This design was run with a modified .lib file in place of the original IHP SG13G2 PDK's. Gate delays, capacitances and power were changed (see the excerpt below), so these are not the results of the original IHP SG13G2. The PDK's .lef, .gds and wire RC files are unchanged.

**config.mk**
```make
export PLATFORM = ihp-sg13g2
export DESIGN_NAME = timestamp_capture_feeder
export DESIGN_NICKNAME = d
export VERILOG_FILES = /design/src/rtl/timestamp_capture_feeder.sv
export SDC_FILE = /design/constraint.sdc
export NUM_CORES = 1
export LEC_CHECK = 0
export BUFFER_PORTS_ARGS = -buffer_cell sg13g2_buf_2
export CORE_MARGIN = 30
export CORE_UTILIZATION = 54
export CTS_CLUSTER_SIZE = 7
export DETAILED_ROUTE_END_ITERATION = 10
export LIB_FILES = /design/modified/sg13g2_stdcell_typ_1p20V_25C.lib
export PLACE_DENSITY = 0.82
export SLEW_MARGIN = 20
export SYNTH_ARGS = -nofsm -noshare
export SYNTH_HDL_FRONTEND = slang
export SYNTH_SLANG_ARGS = --single-unit
```
**constraint.sdc**
```tcl
create_clock -name clk -period 1.3 [get_ports clk]
set_input_delay 0.26 -clock clk [delete_from_list [all_inputs] [get_ports clk]]
set_output_delay 0.26 -clock clk [all_outputs]
set_load 0.005 [all_outputs]
```
**src/rtl/timestamp_capture_feeder.sv**
```systemverilog
// Free-running sample timestamp with snapshot capture and ready/enable hand-off to a CDC synchroniser.
// Optional TIMESTAMP_CAPTURE_DROP_COUNT_EN adds a saturating dropped-capture counter port.
module timestamp_capture_feeder #(
  parameter int TS_WIDTH       = 64,
  parameter int DROP_CNT_WIDTH = 16
) (
  input  logic                      clk,
  input  logic                      resetn,
  input  logic                      sample_valid,
  input  logic                      capture,
  input  logic                      cdc_ready,
  output logic                      cdc_enable,
  output logic [TS_WIDTH-1:0]       cdc_data,
  output logic [TS_WIDTH-1:0]       timestamp,
  output logic                      overflow,
  input  logic                      clear_overflow
`ifdef TIMESTAMP_CAPTURE_DROP_COUNT_EN
  ,
  output logic [DROP_CNT_WIDTH-1:0] drop_count
`endif
);

  typedef enum logic {IDLE = 1'b0, PENDING = 1'b1} state_e;

  state_e              state_q, state_d;
  logic [TS_WIDTH-1:0] ts;
  logic                load;
  logic                drop;

  assign timestamp  = ts;
  assign cdc_enable = (state_q == PENDING);

  always_ff @(posedge clk or negedge resetn) begin
    if (!resetn) state_q <= IDLE;
    else         state_q <= state_d;
  end

  // A completing edge with a fresh capture reloads instead of dropping.
  always_comb begin
    state_d = state_q;
    load    = 1'b0;
    drop    = 1'b0;
    unique case (state_q)
      IDLE: begin
        if (capture) begin
          load    = 1'b1;
          state_d = PENDING;
        end
      end
      PENDING: begin
        if (cdc_ready) begin
          if (capture) load    = 1'b1;
          else         state_d = IDLE;
        end else if (capture) begin
          drop = 1'b1;
        end
      end
      default: state_d = IDLE;
    endcase
  end

  always_ff @(posedge clk or negedge resetn) begin
    if (!resetn) begin
      ts       <= '0;
      cdc_data <= '0;
    end else begin
      if (sample_valid) ts       <= ts + TS_WIDTH'(1);
      if (load)         cdc_data <= ts;
    end
  end

  always_ff @(posedge clk or negedge resetn) begin
    if (!resetn)             overflow <= 1'b0;
    else if (drop)           overflow <= 1'b1;
    else if (clear_overflow) overflow <= 1'b0;
  end

`ifdef TIMESTAMP_CAPTURE_DROP_COUNT_EN
  // A drop coinciding with a clear restarts the count at one.
  always_ff @(posedge clk or negedge resetn) begin
    if (!resetn) begin
      drop_count <= '0;
    end else if (drop) begin
      if (clear_overflow)       drop_count <= DROP_CNT_WIDTH'(1);
      else if (drop_count != '1) drop_count <= drop_count + DROP_CNT_WIDTH'(1);
    end else if (clear_overflow) begin
      drop_count <= '0;
    end
  end
`endif

endmodule
```
**ihp-sg13g2_excerpts/config.mk**
```make
# Some lines of ihp-sg13g2/config.mk
# The design's config.mk overrides what is set with ?=.
export DONT_USE_CELLS += \
sg13g2_lgcp_1 \
sg13g2_sighold \
sg13g2_slgcp_1 \
sg13g2_dfrbp_2
export MIN_ROUTING_LAYER    ?= Metal2
export MAX_ROUTING_LAYER    ?= Metal5
```
**ihp-sg13g2_excerpts/tech.lef**
```lef
# Some lines of ihp-sg13g2/lef/sg13g2_tech.lef
LAYER Metal1
  TYPE ROUTING ;
  DIRECTION HORIZONTAL ;
  PITCH 0.42 ;
  WIDTH 0.16 ;
END Metal1
LAYER Metal2
  TYPE ROUTING ;
  DIRECTION VERTICAL ;
  PITCH 0.48 ;
  WIDTH 0.20 ;
END Metal2
LAYER Metal3
  TYPE ROUTING ;
  DIRECTION HORIZONTAL ;
  PITCH 0.42 ;
  WIDTH 0.20 ;
END Metal3
LAYER Metal4
  TYPE ROUTING ;
  DIRECTION VERTICAL ;
  PITCH 0.48 ;
  WIDTH 0.20 ;
END Metal4
LAYER Metal5
  TYPE ROUTING ;
  DIRECTION HORIZONTAL ;
  PITCH 0.42 ;
  WIDTH 0.20 ;
END Metal5
# Some lines of ihp-sg13g2/lef/sg13g2_stdcell.lef
SITE CoreSite
  CLASS CORE ;
  SIZE 0.48 BY 3.78 ;
END CoreSite
```
**ihp-sg13g2_excerpts/setRC.tcl**
```tcl
# Some lines of ihp-sg13g2/setRC.tcl
# Resistance in kohm and capacitance in pF, per um of wire. Final timing uses extracted values instead.
set_layer_rc -layer Metal2 -resistance 2.53519E-03 -capacitance 1.69121E-04
set_layer_rc -layer Metal3 -resistance 1.54329E-03 -capacitance 1.82832E-04
set_layer_rc -layer Metal4 -resistance 6.31424E-04 -capacitance 1.66454E-04
set_layer_rc -layer Metal5 -resistance 6.84051E-04 -capacitance 8.57431E-05
set_wire_rc -signal -resistance 2.07259E-03 -capacitance 1.73072E-04
set_wire_rc -clock -resistance 2.48603E-03 -capacitance 1.44812E-04
```
**ihp-sg13g2_excerpts/modified/cells.lib**
```liberty
/* modified .lib (not the original values) */
/* An excerpt, not the whole library; the values are the modified ones that the flow read. It holds,
   for a selection of cell families, the type with the most total area after synthesis of run 1. It
   also covers part of the worst setup path after layout of run 1. Some of that path's arcs have
   their delay table, with only the index points near the path's slews and loads. Where several
   tables fit an arc's edges, the slowest sets its delay; tables that set no delay on this path are
   left out. The other tables are samples, cut to their first index points. Other cells, attributes
   and tables are omitted. */
/* /design/modified/sg13g2_stdcell_typ_1p20V_25C.lib (modified) */
library (sg13g2_stdcell_typ_1p20V_25C) {
  delay_model : table_lookup;
  capacitive_load_unit (1,pf);
  leakage_power_unit : "1pW";
  time_unit : "1ns";
  voltage_unit : "1V";
  nom_voltage : 1.2;
  power_lut_template (POWER_7x7ds1) {
    variable_1 : input_transition_time;
    variable_2 : total_output_net_capacitance;
  }
  lu_table_template (TIMING_DELAY_7x7ds1) {
    variable_1 : input_net_transition;
    variable_2 : total_output_net_capacitance;
  }
  power_lut_template (passive_POWER_7x1ds1) {
    variable_1 : input_transition_time;
  }
  cell (sg13g2_and4_1) {
    area : 14.5152;
    cell_leakage_power : 133.68;
    pin (X) {
      direction : "output";
      function : "(A*B*C*D)";
      timing () {
        related_pin : "A";
        timing_sense : positive_unate;
        timing_type : combinational;
        cell_rise (TIMING_DELAY_7x7ds1) {
          index_1 ("0.0186, 0.0966");
          index_2 ("0.001, 0.0234");
          values ( \
            "0.0887507, 0.153387", \
            "0.112211, 0.177382" \
          );
        }
      }
    }
    pin (A) {
      direction : "input";
      capacitance : 0.00239347;
    }
    pin (B) {
      direction : "input";
      capacitance : 0.00252075;
    }
    pin (C) {
      direction : "input";
      capacitance : 0.0025161;
    }
    pin (D) {
      direction : "input";
      capacitance : 0.00252414;
    }
  }
  cell (sg13g2_buf_1) {
    area : 7.2576;
    cell_leakage_power : 55.1585;
    pin (X) {
      direction : "output";
      function : "A";
      timing () {
        related_pin : "A";
        timing_sense : positive_unate;
        timing_type : combinational;
        cell_fall (TIMING_DELAY_7x7ds1) {
          index_1 ("0.0186, 0.0966, 0.174");
          index_2 ("0.001, 0.0234, 0.039");
          values ( \
            "0.0458475, 0.0938652, 0.124213", \
            "0.0743687, 0.123658, 0.154064", \
            "0.0917163, 0.142214, 0.172714" \
          );
        }
      }
    }
    pin (A) {
      direction : "input";
      capacitance : 0.00194652;
    }
  }
  cell (sg13g2_dfrbpq_1) {
    area : 48.9888;
    cell_leakage_power : 387.992;
    pin (Q) {
      direction : "output";
      function : "IQ";
      timing () {
        related_pin : "CLK";
        timing_sense : non_unate;
        timing_type : rising_edge;
        cell_rise (TIMING_DELAY_7x7ds1) {
          index_1 ("0.0186, 0.0966, 0.174");
          index_2 ("0.001, 0.0234, 0.039");
          values ( \
            "0.148496, 0.210478, 0.251628", \
            "0.184189, 0.246717, 0.287977", \
            "0.208574, 0.270987, 0.312237" \
          );
        }
      }
    }
    pin (CLK) {
      direction : "input";
      capacitance : 0.00304665;
      internal_power () {
        rise_power (passive_POWER_7x1ds1) {
          index_1 ("0.0186, 0.0966");
          values ( \
            "0.0109363, 0.0105539" \
          );
        }
      }
    }
    pin (D) {
      direction : "input";
      capacitance : 0.00156158;
    }
    pin (RESET_B) {
      direction : "input";
      capacitance : 0.00559533;
    }
    ff (IQ,IQN) {
      clear : "RESET_B'";
      clocked_on : "CLK";
      next_state : "D";
    }
  }
  cell (sg13g2_inv_1) {
    area : 5.4432;
    cell_leakage_power : 35.2818;
    pin (Y) {
      direction : "output";
      function : "!(A)";
      timing () {
        related_pin : "A";
        timing_sense : negative_unate;
        timing_type : combinational;
        cell_rise (TIMING_DELAY_7x7ds1) {
          index_1 ("0.0186, 0.0966, 0.174");
          index_2 ("0.001, 0.0234");
          values ( \
            "0.0137783, 0.0568809", \
            "0.0266884, 0.0853439", \
            "0.0331377, 0.10789" \
          );
        }
      }
    }
    pin (A) {
      direction : "input";
      capacitance : 0.00260938;
    }
  }
  cell (sg13g2_mux2_1) {
    area : 18.144;
    cell_leakage_power : 135.486;
    pin (X) {
      direction : "output";
      function : "(!S*A0)+(S*A1)";
      timing () {
        related_pin : "A0";
        timing_sense : positive_unate;
        timing_type : combinational;
        cell_rise (TIMING_DELAY_7x7ds1) {
          index_1 ("0.0186, 0.0966, 0.174");
          index_2 ("0.001, 0.0234, 0.039");
          values ( \
            "0.0754296, 0.142855, 0.185236", \
            "0.109336, 0.177079, 0.219553", \
            "0.13241, 0.201005, 0.243615" \
          );
        }
      }
      internal_power () {
        related_pin : "S";
        rise_power (POWER_7x7ds1) {
          index_1 ("0.0186, 0.0966, 0.174");
          index_2 ("0.001, 0.0234");
          values ( \
            "0.0138875, 0.0144698", \
            "0.0137477, 0.0143005", \
            "0.0137, 0.0141444" \
          );
        }
      }
    }
    pin (A0) {
      direction : "input";
      capacitance : 0.00289177;
    }
    pin (A1) {
      direction : "input";
      capacitance : 0.00299999;
    }
    pin (S) {
      direction : "input";
      capacitance : 0.00525232;
    }
  }
  cell (sg13g2_nand2_1) {
    area : 7.2576;
    cell_leakage_power : 52.8096;
    pin (Y) {
      direction : "output";
      function : "!(A*B)";
    }
    pin (A) {
      direction : "input";
      capacitance : 0.00300137;
    }
    pin (B) {
      direction : "input";
      capacitance : 0.00309724;
    }
  }
  cell (sg13g2_nand4_1) {
    area : 10.8864;
    pin (Y) {
      direction : "output";
      function : "!(A*B*C*D)";
      timing () {
        related_pin : "D";
        timing_sense : negative_unate;
        timing_type : combinational;
        cell_fall (TIMING_DELAY_7x7ds1) {
          index_1 ("0.0186, 0.0966, 0.174");
          index_2 ("0.001, 0.0234");
          values ( \
            "0.0746607, 0.234801", \
            "0.0979146, 0.260987", \
            "0.11385, 0.282092" \
          );
        }
      }
    }
    pin (A) {
      direction : "input";
      capacitance : 0.00298587;
    }
    pin (B) {
      direction : "input";
      capacitance : 0.00313075;
    }
    pin (C) {
      direction : "input";
      capacitance : 0.00315023;
    }
    pin (D) {
      direction : "input";
      capacitance : 0.00311931;
    }
  }
  cell (sg13g2_nor3_1) {
    area : 9.072;
    cell_leakage_power : 71.3131;
    pin (Y) {
      direction : "output";
      function : "!(A+B+C)";
    }
    pin (A) {
      direction : "input";
      capacitance : 0.00316153;
    }
    pin (B) {
      direction : "input";
      capacitance : 0.00317337;
    }
    pin (C) {
      direction : "input";
      capacitance : 0.0030437;
    }
  }
  cell (sg13g2_nor3_2) {
    area : 16.3296;
    pin (Y) {
      direction : "output";
      function : "!(A+B+C)";
      timing () {
        related_pin : "B";
        timing_sense : negative_unate;
        timing_type : combinational;
        cell_rise (TIMING_DELAY_7x7ds1) {
          index_1 ("0.0186, 0.0966, 0.174");
          index_2 ("0.001, 0.0468, 0.078");
          values ( \
            "0.0653445, 0.272089, 0.410711", \
            "0.090136, 0.301473, 0.440643", \
            "0.104843, 0.327922, 0.467357" \
          );
        }
      }
    }
    pin (A) {
      direction : "input";
      capacitance : 0.00604767;
    }
    pin (B) {
      direction : "input";
      capacitance : 0.00603939;
    }
    pin (C) {
      direction : "input";
      capacitance : 0.00585044;
    }
  }
  cell (sg13g2_nor4_2) {
    area : 21.7728;
    pin (Y) {
      direction : "output";
      function : "!(A+B+C+D)";
      timing () {
        related_pin : "A";
        timing_sense : negative_unate;
        timing_type : combinational;
        cell_rise (TIMING_DELAY_7x7ds1) {
          index_1 ("0.0186, 0.0966");
          index_2 ("0.001, 0.0468");
          values ( \
            "0.112316, 0.389975", \
            "0.138027, 0.416241" \
          );
        }
      }
    }
    pin (A) {
      direction : "input";
      capacitance : 0.00604682;
    }
    pin (B) {
      direction : "input";
      capacitance : 0.00600302;
    }
    pin (C) {
      direction : "input";
      capacitance : 0.00595566;
    }
    pin (D) {
      direction : "input";
      capacitance : 0.00581067;
    }
  }
  cell (sg13g2_o21ai_1) {
    area : 9.072;
    cell_leakage_power : 105.111;
    pin (Y) {
      direction : "output";
      function : "!((A1+A2)*B1)";
      timing () {
        related_pin : "A1";
        timing_sense : negative_unate;
        timing_type : combinational;
        cell_rise (TIMING_DELAY_7x7ds1) {
          index_1 ("0.0186, 0.0966");
          index_2 ("0.001, 0.0234, 0.039");
          values ( \
            "0.051468, 0.172193, 0.254858", \
            "0.0734182, 0.197145, 0.280027" \
          );
        }
      }
    }
    pin (A1) {
      direction : "input";
      capacitance : 0.00377614;
    }
    pin (A2) {
      direction : "input";
      capacitance : 0.00374147;
    }
    pin (B1) {
      direction : "input";
      capacitance : 0.00359479;
    }
  }
  cell (sg13g2_or4_1) {
    area : 14.5152;
    cell_leakage_power : 103.01;
    pin (X) {
      direction : "output";
      function : "(A+B+C+D)";
      timing () {
        related_pin : "A";
        timing_sense : positive_unate;
        timing_type : combinational;
        cell_rise (TIMING_DELAY_7x7ds1) {
          index_1 ("0.0186, 0.0966, 0.174");
          index_2 ("0.001, 0.0234, 0.039");
          values ( \
            "0.0398545, 0.0809427, 0.107012", \
            "0.0652717, 0.10627, 0.132348", \
            "0.0828354, 0.124562, 0.150545" \
          );
        }
      }
    }
    pin (A) {
      direction : "input";
      capacitance : 0.00222555;
    }
    pin (B) {
      direction : "input";
      capacitance : 0.00214755;
    }
    pin (C) {
      direction : "input";
      capacitance : 0.00211938;
    }
    pin (D) {
      direction : "input";
      capacitance : 0.00204877;
    }
  }
  cell (sg13g2_xnor2_1) {
    area : 14.5152;
    cell_leakage_power : 142.18;
    pin (Y) {
      direction : "output";
      function : "!(A^B)";
      timing () {
        related_pin : "B";
        timing_sense : positive_unate;
        timing_type : combinational;
        when : "A";
        cell_rise (TIMING_DELAY_7x7ds1) {
          index_1 ("0.0186, 0.0966");
          index_2 ("0.001, 0.0234");
          values ( \
            "0.0599033, 0.118708", \
            "0.0882913, 0.148423" \
          );
        }
      }
      internal_power () {
        related_pin : "B";
        rise_power (POWER_7x7ds1) {
          index_1 ("0.0186, 0.0966, 0.174");
          index_2 ("0.001, 0.0234, 0.039");
          values ( \
            "0.00875013, 0.00871376, 0.00851524", \
            "0.00837922, 0.00855263, 0.00851049", \
            "0.00838536, 0.00856797, 0.00850748" \
          );
        }
      }
    }
    pin (A) {
      direction : "input";
      capacitance : 0.00489096;
    }
    pin (B) {
      direction : "input";
      capacitance : 0.00442683;
    }
  }
}
```
(results with the modified .lib)
Cells and area after synthesis of run 1, for the excerpt's cell types
{"cell_type": "dfrbpq_1", "n": 130, "area_um2": 6368.5}
{"cell_type": "mux2_1", "n": 50, "area_um2": 907.2}
{"cell_type": "xnor2_1", "n": 32, "area_um2": 464.5}
{"cell_type": "nand2_1", "n": 36, "area_um2": 261.3}
{"cell_type": "nor3_1", "n": 18, "area_um2": 163.3}
{"cell_type": "nand4_1", "n": 14, "area_um2": 152.4}
{"cell_type": "buf_1", "n": 20, "area_um2": 145.2}
{"cell_type": "o21ai_1", "n": 14, "area_um2": 127.0}
{"cell_type": "nor3_2", "n": 6, "area_um2": 98.0}
{"cell_type": "inv_1", "n": 15, "area_um2": 81.6}
{"cell_type": "nor4_2", "n": 3, "area_um2": 65.3}
{"cell_type": "and4_1", "n": 2, "area_um2": 29.0}
{"cell_type": "or4_1", "n": 2, "area_um2": 29.0}
{"cell_type": "types not in the excerpt (12)", "n": 102, "area_um2": 1199.3}
{"cell_type": "total", "n": 444, "area_um2": 10091.7}

Slew, load and delay along the final worst setup path of run 1
With extracted wires. A load is pins plus wire; the timer also models wire resistance, so a delay can differ from the table's value at that load.
{"block": "layout_path_start", "path_kind": "register to register", "launch_clock_arrival_ns": 0.3450}
{"cell_type": "dfrbpq_1", "pins": "CLK->Q", "edges": "rise->rise", "wire_delay_in_ns": 0.0000, "input_transition_ns": 0.0348, "load_cap_pF": 0.0114, "arc_delay_ns": 0.1846, "t_out_ns": 0.5297}
{"cell_type": "nand4_1", "pins": "D->Y", "edges": "rise->fall", "wire_delay_in_ns": 0.0002, "input_transition_ns": 0.0526, "load_cap_pF": 0.0099, "arc_delay_ns": 0.1486, "t_out_ns": 0.6784}
{"cell_type": "buf_1", "pins": "A->X", "edges": "fall->fall", "wire_delay_in_ns": 0.0001, "input_transition_ns": 0.1265, "load_cap_pF": 0.0114, "arc_delay_ns": 0.1040, "t_out_ns": 0.7825}
{"cell_type": "nor4_2", "pins": "A->Y", "edges": "fall->rise", "wire_delay_in_ns": 0.0002, "input_transition_ns": 0.0402, "load_cap_pF": 0.0077, "arc_delay_ns": 0.1602, "t_out_ns": 0.9430}
{"cell_type": "nand4_1", "pins": "D->Y", "edges": "rise->fall", "wire_delay_in_ns": 0.0000, "input_transition_ns": 0.1336, "load_cap_pF": 0.0066, "arc_delay_ns": 0.1465, "t_out_ns": 1.0895}
{"cell_type": "buf_4", "pins": "A->X", "edges": "fall->fall", "wire_delay_in_ns": 0.0001, "input_transition_ns": 0.1011, "load_cap_pF": 0.0420, "arc_delay_ns": 0.1128, "t_out_ns": 1.2024}
{"cell_type": "buf_1", "pins": "A->X", "edges": "fall->fall", "wire_delay_in_ns": 0.0006, "input_transition_ns": 0.0411, "load_cap_pF": 0.0149, "arc_delay_ns": 0.0840, "t_out_ns": 1.2870}
{"cell_type": "nor3_2", "pins": "B->Y", "edges": "fall->rise", "wire_delay_in_ns": 0.0001, "input_transition_ns": 0.0476, "load_cap_pF": 0.0077, "arc_delay_ns": 0.1051, "t_out_ns": 1.3923}
{"cell_type": "xnor2_1", "pins": "B->Y", "edges": "rise->rise", "wire_delay_in_ns": 0.0001, "input_transition_ns": 0.0870, "load_cap_pF": 0.0023, "arc_delay_ns": 0.0883, "t_out_ns": 1.4807}
{"block": "layout_capture", "arrival_time_ns": 1.4807, "required_ns": 1.5254, "path_slack_ns": 0.0447}

(results with the modified .lib)
==> results of run 1 <==
-- synth_stat cells, types with 2 or more instances --
cell	count	area [um2]
nand3_1	23	209
buf_4	2	29.0
xor2_1	32	464
buf_1	20	145
nor3_2	6	98.0
buf_8	5	118
or2_1	3	27.2
nor4_1	11	120
nor4_2	3	65.3
mux2_1	50	907
or4_1	2	29.0
dfrbpq_1	130	6370
nor3_1	18	163
inv_1	15	81.6
and3_1	2	25.4
buf_2	8	72.6
xnor2_1	32	464
nand2b_1	2	18.1
nand2_1	36	261
nor2_1	12	87.1
o21ai_1	14	127
and4_1	2	29.0
nand4_1	14	152
-- layer usage --
metal,GRT usage [%],wire (um),up-vias
Metal4,0.0341,525,0
Metal3,10.8,8740,90
Metal2,20.0,12300,1880
Metal1,-,-,2125
Metal5,0,0,-
-- worst paths after layout --
kind                                from             to  slack [ns]
max reg2reg                timestamp[31]  timestamp[62]        0.04
min reg2reg                 cdc_data[60]   cdc_data[60]        0.26
min in group asynchronous         resetn   cdc_data[22]        0.21
max in group asynchronous         resetn   cdc_data[37]        0.69
min                              capture     cdc_enable        0.07
max                        timestamp[31]  timestamp[62]        0.04
-- layout by cell type (no fill, tap or decap), types with 2 or more instances in the layout --
cell type	synthesis	routed
and3_1	2	2
and4_1	2	2
buf_1	20	87
buf_2	8	146
buf_4	2	37
buf_8	5	16
dfrbpq_1	130	127
dfrbpq_2	0	3
inv_1	15	15
mux2_1	50	50
nand2_1	36	36
nand2b_1	2	2
nand3_1	23	23
nand4_1	14	14
nor2_1	12	12
nor3_1	18	16
nor3_2	6	8
nor4_1	11	6
nor4_2	3	8
o21ai_1	14	14
or2_1	3	3
or4_1	2	2
xnor2_1	32	32
xor2_1	32	32
-- cell type report --
class                      count  area, um2
sequential                   130       6370
fill                         821       5880
multi-input combinational    264       3350
inverter                      15       81.6
clock buffer                  51        885
timing repair buffer         235       1980
-- power breakdown --
group | switching [mW] | total, mW | internal, mW
combinational | 0.308 | 0.716 | 0.408
clock | 1.13 | 3.59 | 2.46
sequential | 0.0868 | 5.70 | 5.61
-- critical path: stages (launching register included) --
cell and delay [ns]:
dfrbpq_1 0.18, nand4_1 0.15, buf_1 0.10, nor4_2 0.16
nand4_1 0.15, buf_4 0.11, buf_1 0.08, nor3_2 0.11
xnor2_1 0.09
-- what timing repair did --
item	in CTS	in global routing
setup buffers	0	2
gates resized for setup	4	11
endpoints found under the setup margin	8	27
hold buffers	0	0
pin swaps	1	7
hold endpoints to repair	0	0
-- registers in the layout (all words and copies together), names as in the netlist --
| name | count |
|---|---|
| cdc_data | 64 |
| cdc_enable | 1 |
| overflow | 1 |
| timestamp | 64 |
-- cell families (layout without fill, tap and decap cells) --
kind of cell | after synthesis | after routing
compound gates | 14 | 14
xor+xnor | 64 | 64
buf+inv | 50 | 301
flops | 130 | 130
mux | 51 | 51
simple gates | 135 | 135
==> results_dict.tcl, run 1 <==
set metrics [dict create \
    worst_pin_slew_ns 0.227 \
    globalRouteOverflowTotal 0 \
    synth_xor_area_share_pct 9.21 \
    ys_seq_area_share_pct 63.1 \
    drt_iter0_drc 212 \
    place.gp.congestion 0.522 \
    wire_per_inst_um 31.0 \
    hold_violations 0 \
    yosysWarnings 1 \
    via_count 4095 \
    clk_latency_ns 0.35 \
    violations "max-fanout violations" \
    cts_tree "built" \
    slew_headroom_pct 91.0 \
    finalCritPeriodShare_pct 96.6 \
    hp-class "in -> reg" \
    clockBufferDepth 3 \
    dp_cells 642 \
    place_area_mm2 0.0117 \
    setup_viol 0 \
    status "finished with violations" \
    grt_pass1_vias 4328 \
    area_delta_synth_final_pct 25.6 \
    root_buffer "buf_4" \
    core_mm2 0.0186 \
    drt-pass1-iter-count 4 \
    avgViaCountPerCell 5.89 \
    cts_made_buffers 49 \
    die_w_um 197 \
    fin_ws_ns 0.0447 \
    finalMaxSlewViolations 0 \
    nWellTaps 0 \
    max-vdd-ir-drop_mv 8.93 \
    synth_area_mm2 0.0101 \
    hpwl_um 16700 \
    final_area_mm2 0.0127 \
    pin_count 136 \
    drive_gt1_share_pct 31.5 \
    n_antenna_cell 0 \
    path_class "reg -> reg" \
    finalClockSkew_ns 0.00960 \
    p_total_mw 10.0 \
    max_cap_violations 0 \
    postLayoutCoreUtil_pct 68.3 \
    rsz0062_at_grt "true" \
    htree_levels 5 \
    synth-simple-area-share_pct 12.8 \
    r2r_cells 8 \
    syn_nets 450 \
    placementRows 36 \
    synth_comb_area_leader "simple AND/OR/NAND/NOR gates" \
    synthFlopType "dfrbpq_1" \
    setup_tns_ns 0 \
    port_buffers 135 \
    hold_path_depth 3 \
    grt_pass1_wl_um 32200 \
    cp_data_required_time_ns 1.53 \
    die_height_um 197 \
    cts_sinks 130 \
    start_kind "flip-flop" \
    start_util_pct 54.4 \
    avgSynthCellArea_um2 22.7 \
    cp_max_fo 7 \
    drt-total-wl_um 21600 \
    place_ws_ns -0.0501 \
    fin_crit_ns 1.26 \
    synth_cell_types 25 \
    fmax_mhz 797 \
    ant_nets 0 \
    die_area_mm2 0.0387 \
    drc 0 \
    synthCells 444 \
    finalHoldWorstSlack_ns 0.0684 \
    antenna_found_initial 0 \
    grt_max_degree 17 \
    synthMuxAreaShare_pct 9.19 \
    fin_cells 695 \
    synth-compound-area-share_pct 1.26 \
    grt_usage_pct 7.44 \
    cp-end-kind "flip-flop" \
    power.density_mw_per_mm2 789 \
    path_clk_slew_ns 0.03 \
    ys_seq_elements 130 \
    drv_fanout 1 \
    cp_data_arrival_time_ns 1.48 \
    power_leakage_nw 266 \
    final_nets 701 \
]
(Power assumes the default switching activity.)
==> inputs of run 2 (changes only) <==
- CTS_BUF_LIST: not set -> sg13g2_buf_16
- GPL_TIMING_DRIVEN: not set -> 1
- TNS_END_PERCENT: not set -> 30
(results with the modified .lib)
==> run 2 against run 1 <==
The run still ends with max-fanout violations unresolved. First-iteration DRC count up 25%. Clock power grew 150%. Register-to-register slack worse by 0.04 ns.
==> results_dict.tcl, run 2 (same netlist as run 1, synthesis figures left out) <==
set metrics [dict create \
    violations "max-fanout violations" \
    fin_crit_ns 1.29 \
    die_area_mm2 0.0387 \
    place_area_mm2 0.0117 \
    hold_violations 0 \
    clockBufferDepth 3 \
    fmax_mhz 775 \
    status "finished with violations" \
    grt_pass1_vias 4529 \
    finalClockSkew_ns 0.00595 \
    cp-end-kind "flip-flop" \
    multi_input_area_mm2 0.00335 \
    globalRouteOverflowTotal 0 \
    cts_made_buffers 49 \
    cp_common_cell "buf_2" \
    die_height_um 197 \
    cp.buffers_inverters 3 \
    grt_usage_pct 8.17 \
    antenna_found_initial 0 \
    port_buffers 135 \
    crit_start "timestamp[37]" \
    setup_viol 0 \
    slew_headroom_pct 90.6 \
    pin_count 136 \
    drive_gt1_share_pct 31.9 \
    fin_ws_ns 0.00907 \
    drt_iter0_drc 264 \
    via_count 4380 \
    root_buffer "buf_16" \
    hpwl_um 16700 \
    start_util_pct 54.4 \
    n_antenna_cell 0 \
    seq_area_mm2 0.00637 \
    r2r_start "timestamp[37]" \
    worstHoldStart "capture" \
    nWellTaps 0 \
    max-vdd-ir-drop_mv 7.97 \
    wire_per_inst_um 34.0 \
    avgViaCountPerCell 6.28 \
    core_mm2 0.0186 \
    final_area_mm2 0.0140 \
    cts_tree "built" \
    power.density_mw_per_mm2 1090 \
    slowest_stage "dfrbpq_2" \
    cp_cell_sequence "nand4_1 > nor4_2 > buf_2 > nand4_1 > buf_2 > buf_2 > nor4_2 > xor2_1" \
    finalMaxSlewViolations 0 \
    ant_nets 0 \
    power_leakage_nw 248 \
    grt_pass1_wl_um 35100 \
    final_nets 703 \
    max_cap_violations 0 \
    htree_levels 5 \
    finalCritPeriodShare_pct 99.3 \
    path_delay_family "simple AND/OR/NAND/NOR gates" \
    start_kind "flip-flop" \
    grt_max_degree 17 \
    placementRows 36 \
    place.gp.congestion 0.522 \
    clk_latency_ns 0.23 \
    fill_cells 655 \
    cp_max_fo 5 \
    drv_fanout 1 \
    drt-pass1-iter-count 4 \
    drt-total-wl_um 23700 \
    cts_sinks 130 \
    final_cell_mix "buf_2, dfrbpq_1, buf_1" \
    area_delta_synth_final_pct 39.2 \
    place_ws_ns -0.0501 \
    die_w_um 197 \
    path_clk_slew_ns 0.02 \
    cp_data_required_time_ns 1.40 \
    cp_data_arrival_time_ns 1.40 \
    hp-class "in -> reg" \
    drc 0 \
    layout_commonest_cell "buf_2" \
    slowest_delay_ns 0.18 \
    worst_pin_slew_ns 0.237 \
    path_class "reg -> reg" \
    rsz0062_at_grt "true" \
]
run 2: area by class of cell:
cell class                 count  share of cell area (%)
sequential                   130                    45.4
multi-input combinational    264                    23.9
clock buffer                  49                    15.8
timing repair buffer         237                    14.3
inverter                      15                   0.581
clock inverter                 2                  0.0775
run 2: metal layers:
layer	track usage (%)	wire (um)	vias up
Metal5	0	43	-
Metal4	0.148	622	15
Metal3	11.4	9360	111
Metal2	22.4	13700	2119
Metal1	-	-	2135
run 2: timing repair:
| action | in CTS | in global routing |
|---|---|---|
| hold endpoints to repair | 0 | 0 |
| hold buffers | 0 | 0 |
| pin swaps | 3 | 5 |
| setup buffers | 4 | 0 |
| cloned | 0 | 0 |
| gates resized for setup | 3 | 15 |
| setup endpoints to repair | 17 | 27 |
run 2: worst register-to-register path, stage delays in order (launching register included):
cell and delay, ns:
dfrbpq_2 0.18, nand4_1 0.16, nor4_2 0.15, buf_2 0.11, nand4_1 0.11, buf_2 0.12
buf_2 0.09, nor4_2 0.12, xor2_1 0.13
run 2: metrics by stage:
step | total power [mW] | util (%) | hold slack [ns] | setup TNS (ns) | instances
after floorplan | 6.13 | - | 0.248 | 0 | 444
after global placement | 6.46 | 63.0 | 0.248 | -0.142 | 642
after global routing | 15.6 | 75.7 | 0.177 | -0.249 | 697
after detailed placement | 6.48 | 63.0 | 0.253 | -0.292 | 642
after CTS | 15.3 | 75.3 | 0.170 | 0 | 697
final | 15.3 | 75.7 | 0.188 | 0 | 697
run 2: power by group:
| group | switching, mW | internal (mW) |
|---|---|---|
| clock network | 1.70 | 7.15 |
| registers | 0.0855 | 5.64 |
| logic | 0.314 | 0.408 |
| total | 2.10 | 13.2 |
run 2: path summary, 6_finish.rpt:
check / end / slack [ns] / cells after the start
setup / recovery: timestamp[55] / 0.009 / 8
hold / removal: cdc_enable / 0.19 / 3
setup reg to reg: timestamp[55] / 0.009 / 8
hold reg to reg: cdc_data[45] / 0.26 / 2
max in group asynchronous: cdc_data[37] / 0.54 / 3
min in group asynchronous: cdc_data[22] / 0.34 / 2
==> inputs of run 3 (changes only) <==
- BUFFER_PORTS_ARGS: -buffer_cell sg13g2_buf_2 -> -buffer_cell sg13g2_buf_1
(results with the modified .lib)
==> run 3 against run 2 <==
The run ends with max-fanout violations, negative setup slack unresolved. Wire length down 0.44%. Flip-flop and latch count stayed put. Global-route usage is 0.52 points lower. Count of clock-buffer cells in the layout unchanged. Final area is 1.2% lower. Critical path type unchanged. Combinational power fell by 7.9%. Final cell count grew 0.57%.
==> results_dict.tcl, run 3 (same netlist as run 1, synthesis figures left out) <==
set metrics [dict create \
    grt_pass1_wl_um 33100 \
    metal4RoutedLength_um 836 \
    rsz0062_at_grt "true" \
    max-vdd-ir-drop_mv 16.5 \
    drt_iter0_drc 285 \
    grt_usage_pct 7.65 \
    status "finished with violations" \
    globalRouteOverflowTotal 0 \
    place_area_mm2 0.0114 \
    power.density_mw_per_mm2 1100 \
    start_util_pct 54.4 \
    drive_gt1_share_pct 13.8 \
    wire_per_inst_um 33.6 \
    root_buffer "buf_16" \
    core_mm2 0.0186 \
    wl_metal3_um 9080 \
    wl_metal2_um 13600 \
    finalMaxSlewViolations 0 \
    hold_buffers 0 \
    violations "max-fanout violations, negative setup slack" \
    area_delta_synth_final_pct 37.6 \
    grt_max_degree 17 \
    fin_crit_ns 1.34 \
    worst_pin_slew_ns 0.245 \
    fmax_mhz 748 \
    hp-class "in -> reg" \
    finalHoldWorstSlack_ns 0.187 \
    path_class "reg -> reg" \
    port_buffers 135 \
    cp_data_required_time_ns 1.42 \
    avgViaCountPerCell 6.23 \
    cp_max_fo 5 \
    cts_tree "built" \
    drt-total-wl_um 23600 \
    drt-pass1-iter-count 5 \
    clockBufferDepth 3 \
    dp_cells 635 \
    place_ws_ns -0.0468 \
    power_leakage_nw 250 \
    cp-end-kind "flip-flop" \
    cts_made_buffers 49 \
    nWellTaps 0 \
    die_area_mm2 0.0387 \
    finalClockSkew_ns 0.0156 \
    slew_headroom_pct 90.2 \
    finalCritPeriodShare_pct 103 \
    drc 0 \
    fin_cells 701 \
    metal2_usage_pct 20.9 \
    cp_data_arrival_time_ns 1.46 \
    setup_viol 3 \
    p_total_mw 15.2 \
    hpwl_um 16600 \
    n_antenna_cell 0 \
    die_w_um 197 \
    drv_fanout 1 \
    hold_violations 0 \
    path_clk_slew_ns 0.02 \
    pin_count 136 \
    final_nets 707 \
    final_area_mm2 0.0139 \
    via_count 4366 \
    grt.busiest_layer "Metal2" \
    ant_nets 0 \
    placementRows 36 \
    grt_use_metal3_pct 10.6 \
    fin_ws_ns -0.0361 \
    die_height_um 197 \
    htree_levels 5 \
    cts_sinks 130 \
    grt_pass1_vias 4488 \
    layout_commonest_cell "buf_1" \
    antenna_found_initial 0 \
    start_kind "flip-flop" \
    max_cap_violations 0 \
    place.gp.congestion 0.522 \
    clk_latency_ns 0.24 \
    grt_use_metal4_pct 0.250 \
    final_cell_mix "buf_1, dfrbpq_1, mux2_1" \
]
[run 3: changes by cell type in the layout (fill, tap and decap cells not counted), sizes merged]
cell	before	now
buf	286	290
[run 3: area by class of cell]
type,count,area [um2]
clock inverters,2,10.9
flip-flops and latches,130,6380
inverters,15,81.6
repair buffers,241,1790
fillers,664,4670
multi-input cells,264,3400
clock buffers,49,2220
[run 3: worst max-delay path, stage by stage (launching register included)]
cell,delay (ns)
dfrbpq_1,0.22
nand3_1,0.18
nor4_2,0.18
nand4_1,0.14
buf_2,0.12
buf_1,0.07
buf_1,0.07
nor4_2,0.14
xor2_1,0.12
[run 3: path summary, 6_finish.rpt]
path / start / endpoint / slack, ns / cells after the start
setup / recovery: timestamp[13] / timestamp[55] / -0.04 / 8
hold / removal: capture / cdc_enable / 0.19 / 3
setup reg to reg: timestamp[13] / timestamp[55] / -0.04 / 8
hold reg to reg: cdc_data[47] / cdc_data[47] / 0.26 / 2
max in group asynchronous: resetn / timestamp[7] / 0.52 / 3
min in group asynchronous: resetn / timestamp[63] / 0.44 / 2
[run 3: stage by stage]
stage                     setup TNS (ns)  util (%)
after floorplan                        0         -
after global placement           -0.0807      61.4
after detailed placement          -0.186      61.4
after CTS                              0      73.7
after global routing               -1.19      74.8
final                            -0.0757      74.8
[run 3: per-layer routing]
layer / part of all wire, % / vias to the layer above
Metal2: 58 / 2106
Metal3: 39 / 122
Metal1: - / 2136
Metal5: 0.081 / -
Metal4: 3.5 / 2
[run 3: where the power goes]
part	switching, mW	total (mW)	internal (mW)
Clock	1.71	8.86	7.15
Sequential	0.0882	5.73	5.64
Combinational	0.317	0.665	0.347
[run 3: what timing repair did]
item | CTS | global route
pin swaps | 3 | 12
gates resized for setup | 3 | 24
endpoints found under the setup margin | 10 | 28
setup buffers | 4 | 12
